[src/rtl/lock_ctrl.sv]
// Keypad password-entry controller: buffers BCD digits, checks them on enter, and runs LOCKED/OPEN/ERROR with timed relock.
// Latency: every output changes one clock after the key event or timer terminal count that causes it.
// Backpressure: none. Each key_valid pulse is consumed in its cycle; keys that arrive in OPEN/ERROR (other than enter in OPEN) are dropped.
module lock_ctrl #(
    parameter logic [15:0] PASSWORD      = 16'h1234,
    parameter int unsigned UNLOCK_CYCLES = 250_000_000,
    parameter int unsigned ERR_CYCLES    = 100_000_000,
    parameter int unsigned ALARM_CYCLES  = 500_000_000,
    parameter int unsigned MAX_TRY       = 3
) (
    input  logic       clk,
    input  logic       rst_n,
    input  logic       key_valid,
    input  logic [3:0] key_code,
    output logic [1:0] status,
    output logic       alarm,
    output logic [2:0] digit_cnt
);

    localparam int unsigned MAX_AB  = (UNLOCK_CYCLES > ERR_CYCLES) ? UNLOCK_CYCLES : ERR_CYCLES;
    localparam int unsigned MAX_CYC = (MAX_AB > ALARM_CYCLES) ? MAX_AB : ALARM_CYCLES;
    localparam int unsigned TMR_W   = ($clog2(MAX_CYC) > 0) ? $clog2(MAX_CYC) : 1;

    localparam logic [TMR_W-1:0] OPEN_LAST  = TMR_W'(UNLOCK_CYCLES - 1);
    localparam logic [TMR_W-1:0] ERR_LAST   = TMR_W'(ERR_CYCLES - 1);
    localparam logic [TMR_W-1:0] ALARM_LAST = TMR_W'(ALARM_CYCLES - 1);
    localparam logic [2:0]       MAX_FAIL   = 3'(MAX_TRY);

    // State encoding equals the status code shown on the LEDs.
    typedef enum logic [1:0] {
        ST_LOCKED = 2'd0,
        ST_OPEN   = 2'd1,
        ST_ERROR  = 2'd2
    } state_t;

    state_t           state_q, state_d;
    logic [15:0]      buf_q, buf_d;
    logic [2:0]       cnt_q, cnt_d;
    logic [2:0]       fail_q, fail_d;
    logic             alarm_q, alarm_d;
    logic [TMR_W-1:0] tmr_q, tmr_d;

    logic       is_digit, is_clear, is_enter;
    logic       open_done, err_done;
    logic [2:0] fail_next;

    assign is_digit  = key_valid && (key_code <= 4'd9);
    assign is_clear  = key_valid && (key_code == 4'd10);
    assign is_enter  = key_valid && (key_code == 4'd11);
    assign open_done = (tmr_q == OPEN_LAST);
    assign err_done  = (tmr_q == (alarm_q ? ALARM_LAST : ERR_LAST));
    // Fail count saturates so a misconfigured MAX_TRY cannot wrap it.
    assign fail_next = (fail_q == MAX_FAIL) ? fail_q : fail_q + 3'd1;

    // Register all controller state; reset aborts any OPEN/ERROR hold at once.
    always_ff @(posedge clk or negedge rst_n) begin
        if (!rst_n) begin
            state_q <= ST_LOCKED;
            buf_q   <= 16'h0;
            cnt_q   <= 3'd0;
            fail_q  <= 3'd0;
            alarm_q <= 1'b0;
            tmr_q   <= '0;
        end else begin
            state_q <= state_d;
            buf_q   <= buf_d;
            cnt_q   <= cnt_d;
            fail_q  <= fail_d;
            alarm_q <= alarm_d;
            tmr_q   <= tmr_d;
        end
    end

    // Next-state logic: key handling in LOCKED, timed holds in OPEN/ERROR (timer expiry beats a coincident key).
    always_comb begin
        state_d = state_q;
        buf_d   = buf_q;
        cnt_d   = cnt_q;
        fail_d  = fail_q;
        alarm_d = alarm_q;
        tmr_d   = '0;
        case (state_q)
            ST_LOCKED: begin
                if (is_digit) begin
                    if (cnt_q < 3'd4) begin
                        buf_d = {buf_q[11:0], key_code};
                        cnt_d = cnt_q + 3'd1;
                    end
                end else if (is_clear) begin
                    buf_d = 16'h0;
                    cnt_d = 3'd0;
                end else if (is_enter) begin
                    buf_d = 16'h0;
                    cnt_d = 3'd0;
                    if ((cnt_q == 3'd4) && (buf_q == PASSWORD)) begin
                        state_d = ST_OPEN;
                        fail_d  = 3'd0;
                    end else begin
                        state_d = ST_ERROR;
                        fail_d  = fail_next;
                        alarm_d = (fail_next == MAX_FAIL);
                    end
                end
            end
            ST_OPEN: begin
                if (open_done || is_enter) begin
                    state_d = ST_LOCKED;
                end else begin
                    tmr_d = tmr_q + 1'b1;
                end
            end
            ST_ERROR: begin
                if (err_done) begin
                    state_d = ST_LOCKED;
                    if (alarm_q) begin
                        alarm_d = 1'b0;
                        fail_d  = 3'd0;
                    end
                end else begin
                    tmr_d = tmr_q + 1'b1;
                end
            end
            default: begin
                state_d = ST_LOCKED;
            end
        endcase
    end

    assign status    = state_q;
    assign alarm     = alarm_q;
    assign digit_cnt = cnt_q;

endmodule
[config.mk]
export PLATFORM = ihp-sg13g2
export DESIGN_NAME = lock_ctrl
export DESIGN_NICKNAME = d
export VERILOG_FILES = /design/src/rtl/lock_ctrl.sv
export SDC_FILE = /design/constraint.sdc
export NUM_CORES = 1
export LEC_CHECK = 0
export ABC_AREA = 0
export BUFFER_PORTS_ARGS = -buffer_cell sg13g2_buf_2
export CORE_AREA = 18 18 119 122
export CTS_CLUSTER_DIAMETER = 80
export CTS_CLUSTER_SIZE = 8
export DETAILED_ROUTE_END_ITERATION = 10
export DIE_AREA = 0 0 137 140
export PLACE_DENSITY = 0.68
export SYNTH_ARGS = -nofsm -noshare
export SYNTH_HDL_FRONTEND = slang
export SYNTH_SLANG_ARGS = --single-unit
export TNS_END_PERCENT = 1
[constraint.sdc]
create_clock -name clk -period 3 [get_ports clk]
set_input_delay 0 -clock clk [delete_from_list [all_inputs] [get_ports clk]]
set_output_delay 0 -clock clk [all_outputs]
set_load 0.03 [all_outputs]
==> results.toml, run 1 <==
[clock_tree]
postCtsSetupBuffers = 0
tritoncts = "done"
clockBufferDepth = 2
path_clk_slew_ns = 0.05
htreeDepth = 3
root_buffer = "buf_4"
cts-buffers-inserted = 9
cts_sinks = 54
ctsResizeCount = 0
clk_latency_ns = 0.24

[synthesis]
synth_cell_types = 29
synthCells = 295
ys_ff_latch = 54
synthesis.nets = 302
yosysSeqAreaShare_pct = 53.8
syn_area_um2 = 4910
yosys_warnings = 1
syn_avg_cell_area_um2 = 16.7

[min_path]
hp-class = "in2reg"
hold_path_depth = 4

[flow_run]
max-cap-violations = 0

[floorplan]
start_util_pct = 48.0
row_count = 27
core_um2 = 10200
die_y_um = 140
dieArea_um2 = 19200
die_w_um = 137
io_pins = 13
n_tap_cell = 0

[timing]
skew_ns = 0.00771
holdWs_ns = 0.0985
fin_crit_sh_pct = 55.6
fin_crit_ns = 1.67
drv_fanout = 0
relSlewSlack_pct = 84.1
fmax_mhz = 599
worstMarginPinSlew_ns = 0.398
hold_viol = 0
grt_setup_unrepaired = "false"
setup_tns_ns = 0
setup-violations-final = 0
drv_slew = 0

[routing]
drt_wl_total_um = 7240
wl_per_cell_um = 21.8
vias_per_cell = 6.10
drc_errors = 0
ant_nets = 0
drt_first_pass_iters = 4
first_iter_violations = 103
vias = 2030

[pwr]
power_w = 0.00160
irDropWorstVdd_v = 0.00323
p_per_area_nw_per_um2 = 302
p_leak_nw = 330

[final_layout]
instances_no_fill = 333
synthToLayoutAreaGrowth_pct = 7.90
fin_nets = 340
insertedDiodeCount = 0
drive_gt1_share_pct = 7.21

[placed_design]
port_buffers = 12
place_congestion = 0.520
dp.cells = 316
hpwl_um = 5460

[global_route]
grt_first_pass_wirelength_um = 12400
grt_max_degree = 9
grt_pass1_vias = 2139
antenna_found_initial = 0
overflow = 0
grtUsageTotal_pct = 5.62

[setup_path]
crit_arrival_ns = 1.77
cp_top_family = "buffers and inverters"
cp.required_ns = 3.10
rr_worst_depth = 7
slowest_delay_ns = 0.41
path_buf_inv = 3
crit_cells = 7
endpoint_kind = "register"
path_cells = "inv_1 -> nand3_1 -> a221oi_1 -> buf_1 -> nand4_1 -> dlygate4sd3_1 -> o21ai_1"
cp_slowest_cell = "dlygate4sd3_1"
path_class = "reg2reg"
worstSetupStartpointType = "register"
crit_fanout = 7

[outcome]
outcome = "finished clean"
[power breakdown]
group          internal (W)  total [W]  switching [W]
clock              0.000113   0.000261       0.000148
combinational     0.0000753   0.000219       0.000143
sequential          0.00108    0.00112      0.0000446
[layout by cell type, fill, tap and decap left out, types with 2 or more instances in the layout]
| cell type | Yosys | routed |
|---|---|---|
| buf_1 | 6 | 18 |
| nor3_1 | 4 | 4 |
| a21oi_1 | 5 | 5 |
| buf_2 | 1 | 12 |
| nand2_1 | 17 | 17 |
| nor2b_1 | 6 | 6 |
| and2_1 | 5 | 5 |
| nor4_1 | 6 | 6 |
| a21oi_2 | 2 | 2 |
| o21ai_1 | 21 | 21 |
| nand3_1 | 31 | 31 |
| a22oi_1 | 3 | 3 |
| or4_1 | 4 | 4 |
| nor2_1 | 42 | 42 |
| inv_1 | 29 | 31 |
| or2_1 | 4 | 4 |
| nand2b_1 | 3 | 3 |
| buf_4 | 1 | 9 |
| or3_1 | 2 | 2 |
| and4_1 | 3 | 3 |
| xnor2_1 | 12 | 12 |
| nand4_1 | 12 | 12 |
| dlygate4sd3_1 | 0 | 6 |
| dfrbpq_1 | 54 | 54 |
| nand3b_1 | 2 | 2 |
| xor2_1 | 15 | 15 |
| mux2_1 | 2 | 2 |
[final cells by class]
class                      count  area, µm²
clock buffer                   9        131
clock inverter                 2       10.9
fill                         567       4940
inverter                      29        158
multi-input combinational    203       2020
sequential                    54       2650
timing repair buffer          36        337
[routing by layer]
| metal | track usage (%) | part of all wire, % | wire length, µm | vias up |
|---|---|---|---|---|
| Metal5 | 0 | 0 | 0 | - |
| Metal4 | 0 | 1.3 | 92 | 0 |
| Metal3 | 9.01 | 46 | 3360 | 14 |
| Metal2 | 14.2 | 52 | 3790 | 895 |
| Metal1 | - | - | - | 1121 |
[Yosys cell counts (all sizes together)]
cell type	count	share of area [%]
a21oi	7	1.5
a221oi	1	0.30
a22oi	3	0.66
and2	5	0.92
and4	3	0.89
buf	9	1.8
dfrbpq	54	54
inv	29	3.2
mux2	2	0.74
nand2	17	2.5
nand2b	3	0.55
nand3	31	5.7
nand3b	2	0.52
nand4	12	2.7
nor2	42	6.2
nor2b	6	1.1
nor3	4	0.74
nor4	7	1.8
o21ai	21	3.9
or2	4	0.74
or3	2	0.52
or4	4	1.2
xnor2	12	3.5
xor2	15	4.4
[final timing paths]
path                            startpoint        end  slack, ns
worst min register to register    buf_q[7]  buf_q[11]       0.29
min in group asynchronous            rst_n  fail_q[2]       0.38
worst min-delay path             key_valid   buf_q[3]        0.1
max in group asynchronous            rst_n   tmr_q[5]       1.92
worst max-delay path             status[1]   buf_q[1]       1.33
worst max register to register   status[1]   buf_q[1]       1.33
[sequential cells by signal (all words and copies together) (netlist names)]
register	cells
tmr_q	29
buf_q	16
digit_cnt	3
fail_q	3
status	2
alarm	1
[cells by family after synthesis]
family / after synthesis / synth area share, %
simple gates: 142 / 26.0
flops: 54 / 53.8
compound gates: 32 / 6.35
mux: 2 / 0.739
buf+inv: 38 / 5.06
xor+xnor: 27 / 7.98
[worst register-to-register path: stages (launching register included)]
cell	delay, ns
dfrbpq_1	0.23
inv_1	0.10
nand3_1	0.10
a221oi_1	0.28
buf_1	0.22
nand4_1	0.14
dlygate4sd3_1	0.41
o21ai_1	0.04
[through the flow]
stage | worst slack [ns] | cell area (µm²) | util, %
final | 1.33 | 5300 | 51.8
after global routing | 1.15 | 5300 | 51.8
after CTS | 1.33 | 5300 | 51.8
after detailed placement | 1.35 | 5060 | 49.4
after global placement | 1.42 | 5060 | 49.4
after floorplan | 1.64 | 4910 | -
[repair_timing]
| action | in CTS | in global routing |
|---|---|---|
| hold endpoints to repair | 10 | 0 |
| setup endpoints to repair | 0 | 0 |
| hold buffers | 6 | 0 |
Power figures use the tool's default switching activity.
==> run 2, diff against run 1 <==
==> constraint.sdc (replaced) <==
create_clock -name clk -period 1.7 [get_ports clk]
set_input_delay 0 -clock clk [delete_from_list [all_inputs] [get_ports clk]]
set_output_delay 0 -clock clk [all_outputs]
set_load 0.03 [all_outputs]
==> results.toml, run 2 (synthesis gave the netlist of run 1 again) <==
[final_layout]
fin_nets = 353
fillers = 579
final_common_cell = "dfrbpq_1"
insertedDiodeCount = 0
fin_util_pct = 52.8
drive_gt1_share_pct = 7.80
layout_common_cells = "dfrbpq_1, nor2_1, inv_1, nand3_1, buf_1"
top_register = "tmr_q"
seq_area_um2 = 2650
largest_reg_flops = 29
reg_top3 = "tmr_q x29, buf_q x16"
multiInputGateArea_um2 = 2020
synthToLayoutAreaGrowth_pct = 9.93

[global_route]
antenna_found_initial = 0
grtUsageTotal_pct = 5.74
grt_max_degree = 9
grt_first_pass_wirelength_um = 12500
grt_pass1_vias = 2219
overflow = 0

[routing]
drt_wl_total_um = 7480
wl_metal2_um = 3930
ant_nets = 0
wl_metal3_um = 3300
drt_first_pass_iters = 4
first_iter_violations = 105
vias_per_cell = 6.10
dr_wl_metal4_um = 223
drc_errors = 0
highest_layer = "Metal5"
vias = 2110
wl_per_cell_um = 21.6

[timing]
drv_fanout = 0
holdWs_ns = 0.102
fmax_mhz = 637
fin_crit_ns = 1.57
worstMarginPinSlew_ns = 0.338
drv_slew = 0
hold_viol = 0
relSlewSlack_pct = 86.5
setup-violations-final = 0
grt_setup_unrepaired = "false"
skew_ns = 0.00695
fin_crit_sh_pct = 92.3
setup_tns_ns = 0

[setup_path]
r2r_slack_ns = 0.13
worstSetupStartpointType = "register"
reg2reg_from = "tmr_q[0]"
endpoint_kind = "register"
path_class = "reg2reg"
cp.required_ns = 1.81
crit_fanout = 8
crit_arrival_ns = 1.68
rr_worst_depth = 7
r2r_end = "tmr_q[3]"

[min_path]
hold-path-endpoint = "buf_q[0]"
min_from = "key_valid"
hold_path_depth = 4
hp-class = "in2reg"

[placed_design]
place_congestion = 0.518
port_buffers = 12
hpwl_um = 5690

[floorplan]
core_um2 = 10200
row_count = 27
start_util_pct = 48.0
dieArea_um2 = 19200
die_w_um = 137
die_y_um = 140
io_pins = 13
n_tap_cell = 0

[flow_run]
max-cap-violations = 0

[pwr]
power_w = 0.00285
p_leak_nw = 322
irDropWorstVdd_v = 0.00629
p_per_area_nw_per_um2 = 527

[clock_tree]
path_clk_slew_ns = 0.05
ctsResizeCount = 0
htreeDepth = 3
root_buffer = "buf_4"
tritoncts = "done"
cts_sinks = 54
clk_latency_ns = 0.24
cts-buffers-inserted = 9
clockBufferDepth = 2

[outcome]
outcome = "finished clean"
## run 2: critical path: stages, from the launching register on
cell and delay (ns):
dfrbpq_1 0.23, and4_1 0.24, nand4_1 0.18, nor4_1 0.26, nor4_1 0.11, nor2_1 0.15, buf_1 0.20, nor2_1 0.08
## run 2: stage by stage
stage / setup slack [ns] / area, µm² / std cells
floorplan: 0.341 / 4910 / 295
global placement: 0.202 / 5150 / 327
detailed placement: 0.172 / 5150 / 327
CTS: 0.0329 / 5390 / 344
global route: 0.00579 / 5400 / 346
finish: 0.130 / 5400 / 346
## run 2: repair_timing
| item | CTS | global route |
|---|---|---|
| setup buffers | 0 | 2 |
| hold buffers | 6 | 0 |
| endpoints found under the setup margin | 0 | 1 |
| hold endpoints to repair | 8 | 0 |
## run 2: layout make-up
cell class	count	area share [%]
multi-input combinational	203	37.4
timing repair buffer	49	8.10
clock buffer	9	2.42
clock inverter	2	0.202
sequential	54	49.0
inverter	29	2.92
## run 2: per-layer routing
metal   GRT usage, %  vias to the layer above
Metal5             0                        -
Metal4        0.0494                        4
Metal3          9.10                       37
Metal2          14.6                      922
Metal1             -                     1147
## run 2: how the worst max path moves through the flow
stage / startpoint / end / slack (ns)
floorplan: tmr_q[1] / tmr_q[28] / 0.34
global placement: tmr_q[0] / tmr_q[3] / 0.20
detailed placement: tmr_q[0] / tmr_q[3] / 0.17
CTS: status[1] / buf_q[1] / 0.03
global route: tmr_q[0] / tmr_q[26] / 0.006
finish: tmr_q[0] / tmr_q[3] / 0.13
## run 2: where the power goes
part	total [W]	internal, W	switching (W)
sequential	0.00198	0.00190	0.0000799
clock	0.000466	0.000199	0.000267
combinational	0.000401	0.000143	0.000258
